**config.mk**
```make
export PLATFORM = asap7
export DESIGN_NAME = rx_iod_bit_align_mlane
export DESIGN_NICKNAME = d
export VERILOG_FILES = /design/src/rtl/rx_align_pkg.sv /design/src/rtl/rx_eye_tracker.sv /design/src/rtl/rx_iod_bit_align_mlane.sv
export SDC_FILE = /design/constraint.sdc
export NUM_CORES = 1
export LEC_CHECK = 0
export BUFFER_PORTS_ARGS = -buffer_cell BUFx2_ASAP7_75t_R
export CAP_MARGIN = 20
export CORE_UTILIZATION = 52
export CORNER = TC
export DETAILED_ROUTE_END_ITERATION = 10
export GPL_TIMING_DRIVEN = 0
export PLACE_DENSITY = 0.81
export SYNTH_ARGS = -nofsm -noshare
export SYNTH_HDL_FRONTEND = slang
export SYNTH_SLANG_ARGS = --single-unit
```
**constraint.sdc**
```tcl
# times in ps, capacitances in fF
create_clock -name SCLK -period 540 [get_ports SCLK]
set_input_delay 27 -clock SCLK [delete_from_list [all_inputs] [get_ports SCLK]]
set_output_delay 27 -clock SCLK [all_outputs]
set_load 3 [all_outputs]
```
**src/rtl/rx_align_pkg.sv**
```systemverilog
// Shared types and helpers for the multi-lane RX IOD bit aligner.
// FSM state encoding plus settle-count and eye-centre arithmetic.
package rx_align_pkg;

  typedef enum logic [3:0] {
    S_WAIT_LOCK,
    S_LOAD,
    S_CLR,
    S_SETTLE,
    S_SAMPLE,
    S_STEP,
    S_EVAL,
    S_CENTER,
    S_GAP,
    S_NEXT,
    S_DONE
  } align_state_t;

  function automatic int settle_cycles(input int w);
    return 1 << w;
  endfunction

  function automatic int eye_centre(input int start, input int len);
    return start + (len >> 1);
  endfunction

endpackage

```
**src/rtl/rx_eye_tracker.sv**
```systemverilog
// Tracks the current and widest clean tap window during one lane sweep.
// Best outputs already include the final compare so EVAL sees it at once.
module rx_eye_tracker
  import rx_align_pkg::*;
#(
  parameter int TAP_W = 7
) (
  input  logic             clk,
  input  logic             rst,
  input  logic             clear,
  input  logic             sample_valid,
  input  logic             clean,
  input  logic [TAP_W-1:0] tap,
  input  logic             final_cmp,
  output logic [TAP_W-1:0] best_start,
  output logic [TAP_W:0]   best_len
);

  logic [TAP_W-1:0] cur_start;
  logic [TAP_W-1:0] best_start_q;
  logic [TAP_W:0]   cur_len;
  logic [TAP_W:0]   best_len_q;
  logic             cur_wins;

  // strict compare: an equal later window never replaces the earlier one
  assign cur_wins = cur_len > best_len_q;

  assign best_start = (final_cmp && cur_wins) ? cur_start : best_start_q;
  assign best_len   = (final_cmp && cur_wins) ? cur_len : best_len_q;

  // window bookkeeping, one update per sampled tap
  always_ff @(posedge clk) begin
    if (rst || clear) begin
      cur_start    <= '0;
      cur_len      <= '0;
      best_start_q <= '0;
      best_len_q   <= '0;
    end else if (sample_valid) begin
      if (clean) begin
        if (cur_len == '0) cur_start <= tap;
        cur_len <= cur_len + 1'b1;
      end else begin
        if (cur_wins) begin
          best_start_q <= cur_start;
          best_len_q   <= cur_len;
        end
        cur_len <= '0;
      end
    end else if (final_cmp && cur_wins) begin
      best_start_q <= cur_start;
      best_len_q   <= cur_len;
    end
  end

endmodule

```
**src/rtl/rx_iod_bit_align_mlane.sv**
```systemverilog
// Multi-lane IOD bit aligner: sweeps taps, finds widest eye, parks at centre.
// Optional freeze via RX_ALIGN_HOLD_EN (ALGN_HOLD ignored when undefined).
module rx_iod_bit_align_mlane
  import rx_align_pkg::*;
#(
  parameter int NUM_LANES      = 4,
  parameter int NUM_TAPS       = 128,
  parameter int WAIT_CNT_WIDTH = 3,
  parameter int MIN_EYE        = 8
) (
  input  logic                                 SCLK,
  input  logic                                 RESET,
  input  logic                                 PLL_LOCK,
  input  logic                                 ALGN_RSTRT,
  input  logic                                 ALGN_HOLD,
  input  logic [NUM_LANES-1:0]                 IOD_EARLY,
  input  logic [NUM_LANES-1:0]                 IOD_LATE,
  output logic [NUM_LANES-1:0]                 ALGN_LOAD,
  output logic [NUM_LANES-1:0]                 ALGN_MOVE,
  output logic                                 ALGN_DIR,
  output logic [NUM_LANES-1:0]                 ALGN_CLR_FLGS,
  output logic                                 ALGN_BUSY,
  output logic                                 ALGN_DONE,
  output logic                                 ALGN_ERR,
  output logic [NUM_LANES-1:0]                 LANE_ERR,
  output logic [NUM_LANES*$clog2(NUM_TAPS)-1:0] TAP_VAL
);

  localparam int TAP_W  = $clog2(NUM_TAPS);
  localparam int LANE_W = (NUM_LANES > 1) ? $clog2(NUM_LANES) : 1;
  localparam logic [WAIT_CNT_WIDTH-1:0] SETTLE_LAST =
    WAIT_CNT_WIDTH'(settle_cycles(WAIT_CNT_WIDTH) - 1);

  align_state_t state_q, state_d;

  logic [LANE_W-1:0]          lane_q;
  logic [TAP_W-1:0]           tap_q;
  logic [WAIT_CNT_WIDTH-1:0]  wait_q;
  logic [TAP_W:0]             move_q;
  logic [NUM_LANES*TAP_W-1:0] tap_val_q;
  logic [NUM_LANES-1:0]       lane_err_q;
  logic [NUM_LANES-1:0]       lane_oh;

  logic             frz;
  logic             act;
  logic             load_p, move_p, clr_p, dir_p;
  logic             clean;
  logic [TAP_W-1:0] best_start;
  logic [TAP_W:0]   best_len;
  logic [TAP_W:0]   centre;
  logic [TAP_W:0]   move_w;
  logic             eye_ok;

`ifdef RX_ALIGN_HOLD_EN
  assign frz = ALGN_HOLD;
`else
  logic unused_hold;
  assign unused_hold = ALGN_HOLD;
  assign frz = 1'b0;
`endif

  assign act     = PLL_LOCK & ~frz;
  assign lane_oh = NUM_LANES'(1) << lane_q;
  assign clean   = ~(IOD_EARLY[lane_q] | IOD_LATE[lane_q]);
  assign eye_ok  = best_len >= (TAP_W+1)'(MIN_EYE);
  assign centre  = (TAP_W+1)'(eye_centre(int'(best_start), int'(best_len)));
  assign move_w  = (TAP_W+1)'(NUM_TAPS - 1) - centre;

  rx_eye_tracker #(.TAP_W(TAP_W)) u_eye (
    .clk          (SCLK),
    .rst          (RESET),
    .clear        (act && state_q == S_LOAD),
    .sample_valid (act && state_q == S_SAMPLE),
    .clean        (clean),
    .tap          (tap_q),
    .final_cmp    (act && state_q == S_EVAL),
    .best_start   (best_start),
    .best_len     (best_len)
  );

  // next state and per-state pulse requests; lock, restart, hold override
  always_comb begin
    state_d = state_q;
    load_p  = 1'b0;
    move_p  = 1'b0;
    clr_p   = 1'b0;
    dir_p   = 1'b0;
    unique case (state_q)
      S_WAIT_LOCK: if (PLL_LOCK) state_d = S_LOAD;
      S_LOAD: begin
        load_p  = 1'b1;
        state_d = S_CLR;
      end
      S_CLR: begin
        clr_p   = 1'b1;
        state_d = S_SETTLE;
      end
      S_SETTLE: if (wait_q == SETTLE_LAST) state_d = S_SAMPLE;
      S_SAMPLE:
        state_d = (tap_q == TAP_W'(NUM_TAPS - 1)) ? S_EVAL : S_STEP;
      S_STEP: begin
        move_p  = 1'b1;
        dir_p   = 1'b1;
        state_d = S_CLR;
      end
      S_EVAL: begin
        if (!eye_ok) begin
          load_p  = 1'b1;
          state_d = S_NEXT;
        end else begin
          state_d = (move_w == '0) ? S_NEXT : S_CENTER;
        end
      end
      S_CENTER: begin
        move_p  = 1'b1;
        state_d = S_GAP;
      end
      S_GAP: if (move_q == '0) state_d = S_NEXT;
             else state_d = S_CENTER;
      S_NEXT:
        state_d = (lane_q == LANE_W'(NUM_LANES - 1)) ? S_DONE : S_LOAD;
      S_DONE: state_d = S_DONE;
      default: state_d = S_WAIT_LOCK;
    endcase
    if (frz) state_d = state_q;
    if (ALGN_RSTRT) state_d = PLL_LOCK ? S_LOAD : S_WAIT_LOCK;
    if (!PLL_LOCK) state_d = S_WAIT_LOCK;
  end

  // state register, sweep counters and per-lane results
  always_ff @(posedge SCLK) begin
    if (RESET) begin
      state_q    <= S_WAIT_LOCK;
      lane_q     <= '0;
      tap_q      <= '0;
      wait_q     <= '0;
      move_q     <= '0;
      tap_val_q  <= '0;
      lane_err_q <= '0;
    end else begin
      state_q <= state_d;
      if (!PLL_LOCK || ALGN_RSTRT) begin
        lane_q     <= '0;
        tap_val_q  <= '0;
        lane_err_q <= '0;
      end else if (act) begin
        unique case (state_q)
          S_LOAD:   tap_q <= '0;
          S_CLR:    wait_q <= '0;
          S_SETTLE: wait_q <= wait_q + 1'b1;
          S_STEP:   tap_q <= tap_q + 1'b1;
          S_EVAL: begin
            if (!eye_ok) begin
              lane_err_q[lane_q] <= 1'b1;
              tap_val_q[lane_q*TAP_W +: TAP_W] <= '0;
            end else begin
              tap_val_q[lane_q*TAP_W +: TAP_W] <= centre[TAP_W-1:0];
              move_q <= move_w;
            end
          end
          S_CENTER: move_q <= move_q - 1'b1;
          S_NEXT:
            if (lane_q != LANE_W'(NUM_LANES - 1)) lane_q <= lane_q + 1'b1;
          default: ;
        endcase
      end
    end
  end

  assign ALGN_LOAD     = (act && load_p) ? lane_oh : '0;
  assign ALGN_MOVE     = (act && move_p) ? lane_oh : '0;
  assign ALGN_CLR_FLGS = (act && clr_p) ? lane_oh : '0;
  assign ALGN_DIR      = act & dir_p;
  assign ALGN_BUSY     = (state_q != S_WAIT_LOCK) && (state_q != S_DONE);
  assign ALGN_DONE     = state_q == S_DONE;
  assign LANE_ERR      = lane_err_q;
  assign ALGN_ERR      = |lane_err_q;
  assign TAP_VAL       = tap_val_q;

endmodule

```
# Word-level counts from Yosys, hierarchy flattened
# Cells that the tools add are included.
# Widths: inputs -> output; s select.
# word_totals
ff_bits	86
input_bits	13
output_inout_bits	48
wordCells	127
# op_classes
addsub	8
n_mul	1
order_cmp	4
n_eq_ne	19
shifts	4
muxes	38
bitwise_logic	7
n_reduce_logical	34
# ops
cell	n
$bwmux 28	2
$mux 8	6
$pmux 4 s10	1
$neg 5->34	1
$shift 7x34->28 const A	1
$shiftx 7x34->28	1
$shiftx 7x34->28 const A	1
$mux 4	8
$mux 28	1
$mux 7	4
$logic_not 8->1	3
$eq 4x3->1 const B	4
$pmux 8 s2	1
$reduce_and 3->1	5
$pmux 7 s2	1
$eq 4x4->1 const B	3
$logic_and 1x1->1	9
$add 7x7->8	1
$add 8x1->8 const B	1
$eq 4x2->1 const B	2
$ge 8x4->1 const B	1
$gt 8x8->1	1
$mux 1	8
$ne 2x2->1 const B	4
34 further kinds	45

# Depth between registers and ports, before layout
# Gate-level depths: netlist of the first run.
# depth
ltp_word	11
mapped_depth	15
mapped_depth_nobuf	12

# Hierarchy
# Synthesis of the first run repeated with hierarchy kept, for this count alone.
# unflattened
cells_unflattened	631
area_unflattened_um2	76.195
# by_module_without_submodules
module	instances	cells_each	area_each_um2	seq_area_each_um2
rx_iod_bit_align_mlane	1	420	49.441	16.330
rx_eye_tracker	1	211	26.754	8.748

# Worst setup path before layout of the first run
# Ideal clock, no wire load.
# synth_timing
kind	reg-to-reg
startpoint	reg state_q[2]
endpoint	reg state_q[1]
setup_ps	5.7
t_arrival_ps	457.3
required_ps	534.3
path_slack_ps	77.0
stages_incl_launch_ff	14
path_buffers	1
period_less_slack_ps	463.0
path_cell_list	DFFHQNx1 > INVx2 > AND4x1 > AND2x4 > AND2x4 > OAI21x1 > BUFx6f > OR3x1 > AO221x1 > OA211x2 > OAI21x1 > XNOR2x2 > OR4x1 > AO21x2
# synth_via
elab_chain_cells	10
elab_cells_between_ends	23
classes_between	2 x add/sub; 1 x order compare; 10 x eq/ne; 5 x mux; 5 x reduce/logical
# synth_lines
element	line_no	rtl
start, declared	rx_iod_bit_align_mlane.sv:34	align_state_t state_q, state_d;
start signal, assigned	rx_iod_bit_align_mlane.sv:141	state_q <= state_d;
$eq 4x3->1	rx_iod_bit_align_mlane.sv:76, rx_iod_bit_align_mlane.sv:88	
$logic_and 1x1->1	rx_iod_bit_align_mlane.sv:76	.final_cmp (act && state_q == S_EVAL),
$logic_and 1x1->1	rx_eye_tracker.sv:28, rx_eye_tracker.sv:29	
$mux 7 / $mux 8 (equally long branches)	rx_eye_tracker.sv:28, rx_eye_tracker.sv:29	
$add 7x7->8	rx_align_pkg.sv:24	return start + (len >> 1);
$sub 7x8->8	rx_iod_bit_align_mlane.sv:67	assign move_w = (TAP_W+1)'(NUM_TAPS - 1) - centre;
$logic_not 8->1	rx_iod_bit_align_mlane.sv:111	state_d = (move_w == '0) ? S_NEXT : S_CENTER;
$mux 4	rx_iod_bit_align_mlane.sv:111	
$mux 4	rx_iod_bit_align_mlane.sv:107	if (!eye_ok) begin
$pmux 4 s10 *	rx_iod_bit_align_mlane.sv:88	unique case (state_q)
# Mark *: on every way between the ends. The rest lies on a longest branch, timed or not.
# A chain may end at the register's enable or synchronous reset.

# Final worst setup path of the first run
# layout_timing
startpoint	reg u_eye.cur_len[2]
endpoint	out ALGN_LOAD[0]
# layout_via
elab_chain_cells	8
# layout_lines
element	line_no	rtl
start, declared	rx_eye_tracker.sv:21	logic [TAP_W:0] cur_len;
start signal, assigned	rx_eye_tracker.sv:41	cur_len <= cur_len + 1'b1;
$gt 8x8->1	rx_eye_tracker.sv:26	assign cur_wins = cur_len > best_len_q;
$logic_and 1x1->1	rx_eye_tracker.sv:29	assign best_len = (final_cmp && cur_wins) ? cur_len : best_len_q;
$mux 8 *	rx_eye_tracker.sv:29	
$ge 8x4->1 *	rx_iod_bit_align_mlane.sv:65	assign eye_ok = best_len >= (TAP_W+1)'(MIN_EYE);
$mux 1 *	rx_iod_bit_align_mlane.sv:107	
$pmux 1 s2 *	rx_iod_bit_align_mlane.sv:88	
$logic_and 1x1->1 *	rx_iod_bit_align_mlane.sv:170	assign ALGN_LOAD = (act && load_p) ? lane_oh : '0;
$mux 4 *	rx_iod_bit_align_mlane.sv:170	
end, declared	rx_iod_bit_align_mlane.sv:18	output logic [NUM_LANES-1:0] ALGN_LOAD,
# Marked as above.

==> results of run 1 <==
==> repair_timing <==
item                                    CTS  global route
pin swaps                                 1             1
endpoints found under the setup margin    4             1
setup buffers                             4             1
hold endpoints to repair                  7             0
gates resized for setup                   0             0
hold buffers                              2             0
==> power by group through the flow <==
| stage | combinational (uW) | sequential [uW] | clock (uW) |
|---|---|---|---|
| floorplan | 8.76 | 196 | 0 |
| global placement | 11.7 | 196 | 0 |
| detailed placement | 11.9 | 196 | 0 |
| CTS | 12.1 | 188 | 149 |
| global route | 12.8 | 187 | 155 |
| finish | 12.3 | 188 | 149 |
==> sequential cells by signal, summed over array words and instances (netlist names) <==
| register | count |
|---|---|
| u_eye.best_start_q | 7 |
| u_eye.cur_start | 7 |
| state_q | 4 |
| tap_q | 7 |
| lane_q | 2 |
| u_eye.best_len_q | 8 |
| LANE_ERR | 4 |
| wait_q | 3 |
| TAP_VAL | 28 |
| move_q | 8 |
| u_eye.cur_len | 8 |
==> cells by family (layout without fill, tap and decap cells) <==
group           Yosys count  after routing  share of synthesized area
flops                    86             86                      0.327
fa+ha+maj                 2              2                    0.00342
xor+xnor                 28             28                     0.0590
simple gates            223            223                      0.263
buf+inv                 115            194                     0.0871
compound gates          183            183                      0.260
==> how the worst min path moves through the flow <==
stage	from	end
floorplan	RESET	tap_q[2]$_SDFFE_PP0P_
global placement	RESET	tap_q[6]$_SDFFE_PP0P_
detailed placement	RESET	tap_q[5]$_SDFFE_PP0P_
CTS	RESET	tap_q[5]$_SDFFE_PP0P_
global route	RESET	tap_q[2]$_SDFFE_PP0P_
finish	RESET	tap_q[4]$_SDFFE_PP0P_
==> metal layers <==
layer  routed length (um)  up-vias
M5                     55        2
M6                      0        0
M1                      -     2325
M3                    812      398
M4                    173       53
M2                    581     3154
M7                      0        -
==> synth_stat cells (7+ instances only) <==
master	instances	share of area
OR2x2	8	0.0091
OA211x2	60	0.091
OR3x1	31	0.035
OA21x2	21	0.028
XNOR2x2	13	0.027
OR4x1	7	0.0093
BUFx3	7	0.0080
INVx1	74	0.042
AND3x1	34	0.039
BUFx2	28	0.027
AO21x1	61	0.070
XOR2x2	13	0.027
NOR2x1	22	0.025
DFFHQNx1	86	0.33
AOI21x1	12	0.018
AND4x1	11	0.015
NAND2x1	52	0.059
AND2x2	50	0.057
OAI21x1	11	0.017
==> worst max-delay path, cell delays in order, from the launching register on <==
cell and delay [ps]:
DFFHQNx1 68, XNOR2x2 42, AND2x2 19, OA211x2 35, OA21x2 35, OAI21x1 22, BUFx6f 26, BUFx6f 22
AND5x1 47, OA21x2 29, AO21x1 30, AND3x1 28, BUFx2 24
==> metrics by stage <==
| step | setup slack [ps] | power (uW) | std cells |
|---|---|---|---|
| 2_1_floorplan | 77.0 | 205 | 637 |
| 3_3_place_gp | 46.2 | 207 | 782 |
| 3_5_place_dp | 37.9 | 208 | 782 |
| 4_1_cts | 15.0 | 349 | 803 |
| 5_1_grt | 0.510 | 355 | 804 |
| 6_report | 14.3 | 348 | 804 |
==> cell type report <==
cell class | count | area, um2 | area share
plain buffers | 39 | 3.31 | 0.0384
clock buffers | 14 | 2.19 | 0.0254
clock inverters | 2 | 0.175 | 0.00203
inverters | 75 | 3.30 | 0.0382
multi-input cells | 436 | 44.9 | 0.520
flip-flops and latches | 86 | 25.1 | 0.291
well taps | 88 | 2.57 | 0.0298
repair buffers | 64 | 4.74 | 0.0550
==> summary.md, run 1 <==
| Metric | Value |
|---|---|
| Mapped Area | `76.6 um2` |
| Arrival @ worst endpoint | `499 ps` |
| CTS tree | `done` |
| Worst rel slew slack | `0.782` |
| DR WL/cell | `2.02 um` |
| Cell variety after synth | `37` |
| GRT M2 Usage | `0.225` |
| Num CTS Buffers | `9` |
| Most frequent cells in the layout | `87 x BUFx2, 86 x DFFHQNx1, 74 x INVx1, 61 x AO21x1, 60 x OA211x2` |
| DIE AREA | `200 um2` |
| Fin nets | `724` |
| Fin. max-slew vios | `0` |
| Worst reg2reg path startpoint | `u_eye.cur_len[2]$_SDFFE_PP0P_` |
| Post-synthesis instance total | `637` |
| Design area | `86.2 um2` |
| Worst r2r dst | `move_q[7]$_SDFFE_PP0P_` |
| Hold WS | `5.75 ps` |
| Num rows | `44` |
| # H-tree levels | `3` |
| FILL cells | `727` |
| Status | `completed` |
| Setup TNS | `0 ps` |
| Max Cap Viol | `0` |
| Net Count, Synth | `650` |
| Setup violators final | `0` |
| Period utilization | `0.974` |
| Hold path depth | `3` |
| Utilization after layout | `0.600` |
| Part of the power in registers | `0.538` |
| M3 Resource Use GR | `0.204` |
| Core area | `144 um2` |
| Post-route ant nets | `0` |
| IO Pins | `61` |
| Crit path capture type | `output port` |
| Sw Ratio | `0.215` |
| Vias per inst | `7.38` |
| Clock Skew | `4.86 ps` |
| #FFs+latches synth | `86` |
| Share of cells above drive strength 1 | `0.412` |
| RSZ-0062 raised after global routing | `false` |
| Gr busiest metal | `M2` |
| Clock transition at path regs | `27 ps` |
| Diodes inserted | `0` |
| Crit path time final | `526 ps` |
| Vias in the first global route | `5,414` |
| Largest net degree at the start of global routing | `15` |
| Placed cell area | `83.4 um2` |
| Maximum clock path buffer count | `2` |
| Clock power frac | `0.427` |
| Switching power total | `75.0 uW` |
| Critical Path Sink | `ALGN_LOAD[0]` |
| Die Y | `14.1 um` |
| Via count | `5,932` |
| Starting Density | `0.533` |
| VDD IR max | `1.64 mV` |
| Most common cell after layout, fill and taps aside | `BUFx2` |
| DP Wirelength | `1.25 mm` |
| Top FF cell, synth | `DFFHQNx1` |
| Layout area overhead | `12.5%` |
| WS Path Type | `reg2out` |
| Starting DRT DRC Count | `174` |
| Post-route DRC violation count | `0` |
| Sequential fraction of the synthesis area | `0.327` |
| Ys Warns | `1` |
| Power Internal | `273 uW` |
| Crit Path Max Fanout | `10` |
| Worst Path Required | `513 ps` |
| GRT Total Usage | `0.100` |
| Total Wirelength | `1.62 mm` |
| Worst-margin pin slew | `69.9 ps` |
| Critical Path Start Type | `flip-flop` |
| GPL Wtd Cong | `0.611` |
| M4 GRT Util | `0.0218` |
| Total congestion overflow | `0` |
| Die extent in x | `14.1 um` |
| R2R cell count | `15` |
| Final Hold Fails | `0` |
| First-pass GRT wire length | `2.58 mm` |
| Clk root buf | `BUFx4` |
| FFs w/ async S/R, synth | `0` |
| I/O Buffers | `57` |
| Max frequency | `1900 MHz` |
| Leak Pwr | `0.0966 uW` |
| Num Clock Sinks | `86` |
| R2r setup slk | `22 ps` |
| Class of the worst hold path | `in2reg` |
| Comb power frac | `0.035` |
| Pwr/cell area | `4040 nW/um2` |
| Worst Setup SP | `u_eye.cur_len[2]$_SDFFE_PP0P_` |
| Worst-Skew Late Latency | `66 ps` |
| Mean post-synth cell area | `0.120 um2` |
| First drt pass iteration count | `4` |
No activity file was read; power rests on OpenSTA's default activity.
==> run 2: changes to the inputs <==
- CELL_PAD_IN_SITES_DETAIL_PLACEMENT: not set -> 1
- CELL_PAD_IN_SITES_GLOBAL_PLACEMENT: not set -> 1
- CORE_UTILIZATION: 52 -> 47
- PLACE_DENSITY: 0.81 -> 0.9
==> run 2 against run 1 <==
Sequential share of layout area grew 0.069 points. Hold slack got worse by 0.51 ps. Critical path depth did not move. First-iteration DRC count fell by 1.7%. Clock power is 10% lower. Flip-flop and latch count stayed put. Total power down 4.0%. Cell area fell by 0.24%. Via count rose by 0.24%. Sequential power about the same. Clock skew shrank 0.50 ps.
==> summary.md, run 2 (synthesis gave the netlist of run 1 again) <==
| Metric | Value |
|---|---|
| Worst-Skew Late Latency | `66 ps (about the same)` |
| Diodes inserted | `0 (unchanged)` |
| Clock transition at path regs | `26 ps (was 27 ps)` |
| Clock power frac | `0.402 (was 0.427)` |
| Vias in the first global route | `5,662 (was 5,414)` |
| DP Wirelength | `1.38 mm (was 1.25 mm)` |
| Critical Path Start Type | `flip-flop (unchanged)` |
| Max frequency | `1900 MHz (about the same)` |
| Crit path cell chain | `XNOR2x2, AND2x2, OA211x2, OA21x2, OAI21x1, BUFx6f, BUFx6f, AND5x1, OA21x2, AO21x2, AND3x1, BUFx2 (was XNOR2x2, AND2x2, OA211x2, OA21x2, OAI21x1, BUFx6f, BUFx6f, AND5x1, OA21x2, AO21x1, AND3x1, BUFx2)` |
| Sw Ratio | `0.218 (was 0.215)` |
| Worst rel slew slack | `0.772 (was 0.782)` |
| Leak Pwr | `0.0961 uW (was 0.0966 uW)` |
| Die extent in x | `14.8 um (was 14.1 um)` |
| Delay-heaviest family, CP | `compound AO/OA/AOI/OAI gates (unchanged)` |
| Final Hold Fails | `0 (unchanged)` |
| WS Path Type | `reg2out (unchanged)` |
| Slowest cell on the critical path | `DFFHQNx1 (unchanged)` |
| Num rows | `46 (was 44)` |
| Part of the power in registers | `0.561 (was 0.538)` |
| Share of cells above drive strength 1 | `0.413 (was 0.412)` |
| Fin. max-slew vios | `0 (unchanged)` |
| Total congestion overflow | `0 (unchanged)` |
| CTS tree | `done (unchanged)` |
| IO Pins | `61 (unchanged)` |
| Placed cell area | `83.5 um2 (was 83.4 um2)` |
| Post-route DRC violation count | `0 (unchanged)` |
| Largest register FFs | `28 (unchanged)` |
| Hold path depth | `3 (unchanged)` |
| Core area | `158 um2 (was 144 um2)` |
| I/O Buffers | `57 (unchanged)` |
| Starting DRT DRC Count | `171 (was 174)` |
| Comb power frac | `0.037 (was 0.035)` |
| Die Y | `14.8 um (was 14.1 um)` |
| Status | `completed (unchanged)` |
| GPL Wtd Cong | `0.542 (was 0.611)` |
| Pwr/cell area | `3890 nW/um2 (was 4040 nW/um2)` |
| Crit Path Max Fanout | `10 (unchanged)` |
| GRT Total Usage | `0.102 (was 0.100)` |
| Most frequent cells in the layout | `87 x BUFx2, 86 x DFFHQNx1, 74 x INVx1, 60 x OA211x2, 60 x AO21x1 (was 87 x BUFx2, 86 x DFFHQNx1, 74 x INVx1, 61 x AO21x1, 60 x OA211x2)` |
| Power Internal | `262 uW (was 273 uW)` |
| Hold Crit Start | `RESET (unchanged)` |
| Slowest stage delay, CP | `71 ps (was 68 ps)` |
| Layout area overhead | `12.3% (was 12.5%)` |
| Num CTS Buffers | `9 (unchanged)` |
| Maximum clock path buffer count | `2 (unchanged)` |
| Worst r2r dst | `state_q[2]$_SDFFE_PP0P_ (was move_q[7]$_SDFFE_PP0P_)` |
| Vias per inst | `7.37 (was 7.38)` |
| Num Clock Sinks | `86 (unchanged)` |
| Max Cap Viol | `0 (unchanged)` |
| Total Wirelength | `1.81 mm (was 1.62 mm)` |
| WP buf/inv | `3 (unchanged)` |
| Fin nets | `724 (unchanged)` |
| # H-tree levels | `3 (unchanged)` |
| Worst-margin pin slew | `72.9 ps (was 69.9 ps)` |
| R2r setup slk | `14 ps (was 22 ps)` |
| Most common cell after layout, fill and taps aside | `BUFx2 (unchanged)` |
| Setup violators final | `0 (unchanged)` |
| Worst reg2reg path startpoint | `state_q[2]$_SDFFE_PP0P_ (was u_eye.cur_len[2]$_SDFFE_PP0P_)` |
| Post-route ant nets | `0 (unchanged)` |
| Arrival @ worst endpoint | `500 ps (was 499 ps)` |
| Crit path time final | `527 ps (was 526 ps)` |
| Switching power total | `72.8 uW (was 75.0 uW)` |
| Worst hold endpoint | `tap_q[2]$_SDFFE_PP0P_ (was tap_q[4]$_SDFFE_PP0P_)` |
| Crit path capture type | `output port (unchanged)` |
| Worst Path Required | `513 ps (about the same)` |
| VDD IR max | `1.59 mV (was 1.64 mV)` |
| DIE AREA | `218 um2 (was 200 um2)` |
| Hold WS | `5.24 ps (was 5.75 ps)` |
| Via count | `5,946 (was 5,932)` |
| Starting Density | `0.486 (was 0.533)` |
| Clock Skew | `4.36 ps (was 4.86 ps)` |
| DR WL/cell | `2.24 um (was 2.02 um)` |
| Class of the worst hold path | `in2reg (unchanged)` |
| Design area | `86.0 um2 (was 86.2 um2)` |
| First-pass GRT wire length | `2.83 mm (was 2.58 mm)` |
| Largest net degree at the start of global routing | `14 (was 15)` |
| Clk root buf | `BUFx4 (unchanged)` |
| Period utilization | `0.976 (was 0.974)` |
| R2R cell count | `14 (was 15)` |
| First drt pass iteration count | `4 (unchanged)` |
[run 2: cell count changes in the layout (fill, tap and decap cells not counted)]
cell    before  now
AO21x1      61   60
AO21x2       2    3
BUFx10       1    2
BUFx24       2    1
INVx5        1    0
[run 2: area by class of cell]
type                            instances  area (um2)
Fill cell                            1152        71.6
Multi-Input combinational cell        436        44.9
Sequential cell                        86        25.1
Timing Repair Buffer                   64        4.74
Buffer                                 39        3.31
Inverter                               75        3.30
Tap cell                               92        2.68
Clock buffer                           14        1.95
Clock inverter                          1      0.0729
[run 2: power groups by stage]
stage / Sequential (uW) / Combinational [uW] / Clock [uW]
after floorplan: 196 / 8.76 / 0
after global placement: 196 / 11.9 / 0
after detailed placement: 196 / 12.1 / 0
after CTS: 188 / 12.4 / 135
after global routing: 187 / 13.0 / 141
final: 188 / 12.5 / 134
[run 2: worst max-delay path by stage]
stage                                        from                 endpoint  slack (ps)  cells after the start
floorplan                 state_q[2]$_SDFFE_PP0P_  state_q[1]$_SDFFE_PP0P_          77                     13
global placement          state_q[2]$_SDFFE_PP0P_  state_q[2]$_SDFFE_PP0P_          41                     13
CTS                 u_eye.cur_len[2]$_SDFFE_PP0P_             ALGN_LOAD[0]          10                     12
finish              u_eye.cur_len[2]$_SDFFE_PP0P_             ALGN_LOAD[0]          13                     12
global route        u_eye.cur_len[2]$_SDFFE_PP0P_             ALGN_LOAD[0]          -3                     12
detailed placement        state_q[2]$_SDFFE_PP0P_  state_q[2]$_SDFFE_PP0P_          34                     13
[run 2: what timing repair did]
action	4_1_cts	5_1_grt
pin swaps	1	1
setup buffers	2	3
endpoints found under the hold margin	7	0
hold buffers	2	0
gates resized for setup	0	1
endpoints found under the setup margin	4	4
gates cloned	0	0
[run 2: tightest hold or removal path, delay by kind of cell]
| kind | cells | cell delay, ps |
|---|---|---|
| buffers and inverters | 2 | 46 |
| AOI/OAI and AO/OA | 1 | 13 |
[run 2: metal layers]
| metal | wire [um] | GRT usage | share of wire | up-vias |
|---|---|---|---|---|
| M1 | - | - | - | 2322 |
| M2 | 674 | 0.222 | 0.37 | 3307 |
| M3 | 958 | 0.223 | 0.53 | 282 |
| M4 | 141 | 0.0188 | 0.078 | 35 |
| M5 | 34 | 0.0267 | 0.019 | 0 |
| M6 | 0 | 0 | 0 | 0 |
| M7 | 0 | 0 | 0 | - |
[run 2: per-stage QoR]
step / setup WS [ps] / setup TNS [ps] / std cells / total power (uW) / utilization
detailed placement: 34.3 / 0 / 786 / 208 / 0.530
CTS: 9.82 / 0 / 804 / 335 / 0.544
global route: -3.05 / -3.05 / 807 / 342 / 0.546
global placement: 40.5 / 0 / 786 / 208 / 0.530
floorplan: 77.0 / 0 / 637 / 205 / -
finish: 12.7 / 0 / 807 / 335 / 0.546
==> run 3: changes to the inputs <==
- CAP_MARGIN: 20 -> not set
- PLACE_DENSITY: 0.9 -> 0.89
==> run 3 against run 2 <==
Combinational power hardly changed. First-iteration DRC count is 0.58% lower. Total power is 10% higher. Sequential power hardly changed. Worst setup slack better by 4.2 ps. Critical path depth stayed put. Routed wire length is 1.1% lower. Flip-flop and latch count stayed put. Via count is 0.72% lower.
==> summary.md, run 3 (synthesis gave the netlist of run 1 again) <==
| Metric | Value |
|---|---|
| Arrival @ worst endpoint | `496 ps (was 500 ps)` |
| Clk root buf | `BUFx4 (unchanged)` |
| Total Wirelength | `1.79 mm (was 1.81 mm)` |
| Starting DRT DRC Count | `170 (was 171)` |
| Core area | `158 um2 (unchanged)` |
| Setup violators final | `0 (unchanged)` |
| Via count | `5,903 (was 5,946)` |
| Vias in the first global route | `5,691 (was 5,662)` |
| I/O Buffers | `57 (unchanged)` |
| GPL Wtd Cong | `0.563 (was 0.542)` |
| Setup TNS | `0 ps (unchanged)` |
| WP buf/inv | `3 (unchanged)` |
| Hold path depth | `3 (unchanged)` |
| Crit Path Max Fanout | `10 (unchanged)` |
| Worst Path Required | `513 ps (about the same)` |
| Die extent in x | `14.8 um (unchanged)` |
| Period utilization | `0.969 (was 0.976)` |
| CTS tree | `done (unchanged)` |
| Largest register FFs | `28 (unchanged)` |
| Delay-heaviest family, CP | `compound AO/OA/AOI/OAI gates (unchanged)` |
| Worst Slack Setup Final | `17.0 ps (was 12.7 ps)` |
| Fin nets | `726 (was 724)` |
| Post-route ant nets | `0 (unchanged)` |
| First drt pass iteration count | `3 (was 4)` |
| DP Wirelength | `1.37 mm (was 1.38 mm)` |
| Worst-margin pin slew | `74.4 ps (was 72.9 ps)` |
| Starting Density | `0.486 (unchanged)` |
| Fin. max-slew vios | `0 (unchanged)` |
| Most frequent cells in the layout | `86 x DFFHQNx1, 86 x BUFx2, 73 x INVx1, 60 x OA211x2, 60 x AO21x1 (was 87 x BUFx2, 86 x DFFHQNx1, 74 x INVx1, 60 x OA211x2, 60 x AO21x1)` |
| Max Cap Viol | `0 (unchanged)` |
| Utilization after layout | `0.552 (was 0.546)` |
| Maximum clock path buffer count | `2 (unchanged)` |
| First-pass GRT wire length | `2.82 mm (was 2.83 mm)` |
| WS Path Type | `reg2out (unchanged)` |
| WL M2 | `667 um (was 674 um)` |
| Crit path time final | `523 ps (was 527 ps)` |
| Share of cells above drive strength 1 | `0.416 (was 0.413)` |
| VDD IR max | `1.84 mV (was 1.59 mV)` |
| Status | `completed (unchanged)` |
| Num CTS Buffers | `9 (unchanged)` |
| Total congestion overflow | `0 (unchanged)` |
| Crit path cell chain | `XNOR2x2, AND2x2, OA211x2, OA21x2, OAI21x1, BUFx6f, BUFx6f, AND5x1, OA21x2, AO21x2, AND3x1, BUFx2 (unchanged)` |
| RSZ-0062 raised after global routing | `false` |
| Diodes inserted | `0 (unchanged)` |
| Worst Setup SP | `u_eye.cur_len[2]$_SDFFE_PP0P_ (unchanged)` |
| GRT Total Usage | `0.102 (about the same)` |
| Num Clock Sinks | `86 (unchanged)` |
| Pwr/cell area | `4240 nW/um2 (was 3890 nW/um2)` |
| Worst-Skew Late Latency | `66 ps (about the same)` |
| Clock Skew | `4.57 ps (was 4.36 ps)` |
| Slowest cell on the critical path | `DFFHQNx1 (unchanged)` |
| Clock transition at path regs | `27 ps (was 26 ps)` |
| Seq. cell area | `25.1 um2 (unchanged)` |
| Max frequency | `1910 MHz (was 1900 MHz)` |
| Worst r2r dst | `move_q[4]$_SDFFE_PP0P_ (was state_q[2]$_SDFFE_PP0P_)` |
| Worst reg2reg path startpoint | `u_eye.cur_len[2]$_SDFFE_PP0P_ (was state_q[2]$_SDFFE_PP0P_)` |
| WL M3 | `946 um (was 958 um)` |
| Wire length on M4 | `138 um (was 141 um)` |
| Critical Path Sink | `ALGN_LOAD[0] (unchanged)` |
| Worst path depth | `12 (unchanged)` |
| Num rows | `46 (unchanged)` |
| Largest net degree at the start of global routing | `15 (was 14)` |
| Pre-CTS WS | `40.1 ps (was 34.3 ps)` |
| Die Y | `14.8 um (unchanged)` |
| DR WL/cell | `2.21 um (was 2.24 um)` |
| Class of the worst hold path | `in2reg (unchanged)` |
| Crit path capture type | `output port (unchanged)` |
| Worst rel slew slack | `0.767 (was 0.772)` |
| Layout area overhead | `13.4% (was 12.3%)` |
| # H-tree levels | `3 (unchanged)` |
| DIE AREA | `218 um2 (unchanged)` |
| Leak Pwr | `0.0977 uW (was 0.0961 uW)` |
| IO Pins | `61 (unchanged)` |
| R2r setup slk | `24 ps (was 14 ps)` |
| R2R cell count | `15 (was 14)` |
| Slowest stage delay, CP | `69 ps (was 71 ps)` |
| Multi-input gate area | `44.9 um2 (unchanged)` |
| Final Hold Fails | `0 (unchanged)` |
| Hold WS | `3.33 ps (was 5.24 ps)` |
| Critical Path Start Type | `flip-flop (unchanged)` |
| Post-route DRC violation count | `0 (unchanged)` |
| FILL cells | `1,139 (was 1,152)` |
| Vias per inst | `7.29 (was 7.37)` |
run 3: worst min-delay path by stage:
stage                     slack [ps]                    end  startpoint
final                              3  tap_q[4]$_SDFFE_PP0P_       RESET
after global routing               3  tap_q[3]$_SDFFE_PP0P_       RESET
after CTS                          3  tap_q[4]$_SDFFE_PP0P_       RESET
after detailed placement          63  tap_q[4]$_SDFFE_PP0P_       RESET
after global placement            62  tap_q[6]$_SDFFE_PP0P_       RESET
after floorplan                   55  tap_q[2]$_SDFFE_PP0P_       RESET
run 3: layout make-up:
type,count,share of cell area
plain buffers,39,0.0381
clock buffers,15,0.0307
clock inverters,1,0.000839
inverters,75,0.0381
multi-input cells,436,0.516
flip-flops and latches,86,0.288
well taps,92,0.0309
repair buffers,66,0.0565
run 3: what timing repair did:
item | in CTS | in global routing
endpoints found under the hold margin | 7 | 0
endpoints found under the setup margin | 4 | 4
pin swaps | 1 | 1
setup buffers | 3 | 4
gates resized for setup | 0 | 2
hold buffers | 2 | 0
run 3: per-stage QoR:
step	power (uW)	cells	instance area, um2
6_report	368	810	86.9
5_1_grt	376	810	86.9
2_1_floorplan	205	637	76.6
3_5_place_dp	208	786	83.5
3_3_place_gp	208	786	83.5
4_1_cts	369	806	86.5
run 3: report_power, final:
part           leakage (uW)  internal [uW]  switching (uW)
sequential           0.0188            187           0.270
clock               0.00388            100            68.1
combinational        0.0751           4.61            7.79
total                0.0977            292            76.1
run 3: tightest hold or removal path, delay by kind of cell:
family	cells	cell delay, ps
compound gates	1	13
buf+inv	2	45
run 3: routing by layer:
| layer | up-vias | global-route usage | share of wire |
|---|---|---|---|
| M6 | 0 | 0 | 0 |
| M7 | - | 0 | 0 |
| M3 | 280 | 0.224 | 0.53 |
| M4 | 42 | 0.0196 | 0.077 |
| M2 | 3252 | 0.219 | 0.37 |
| M1 | 2329 | - | - |
| M5 | 0 | 0.0256 | 0.020 |
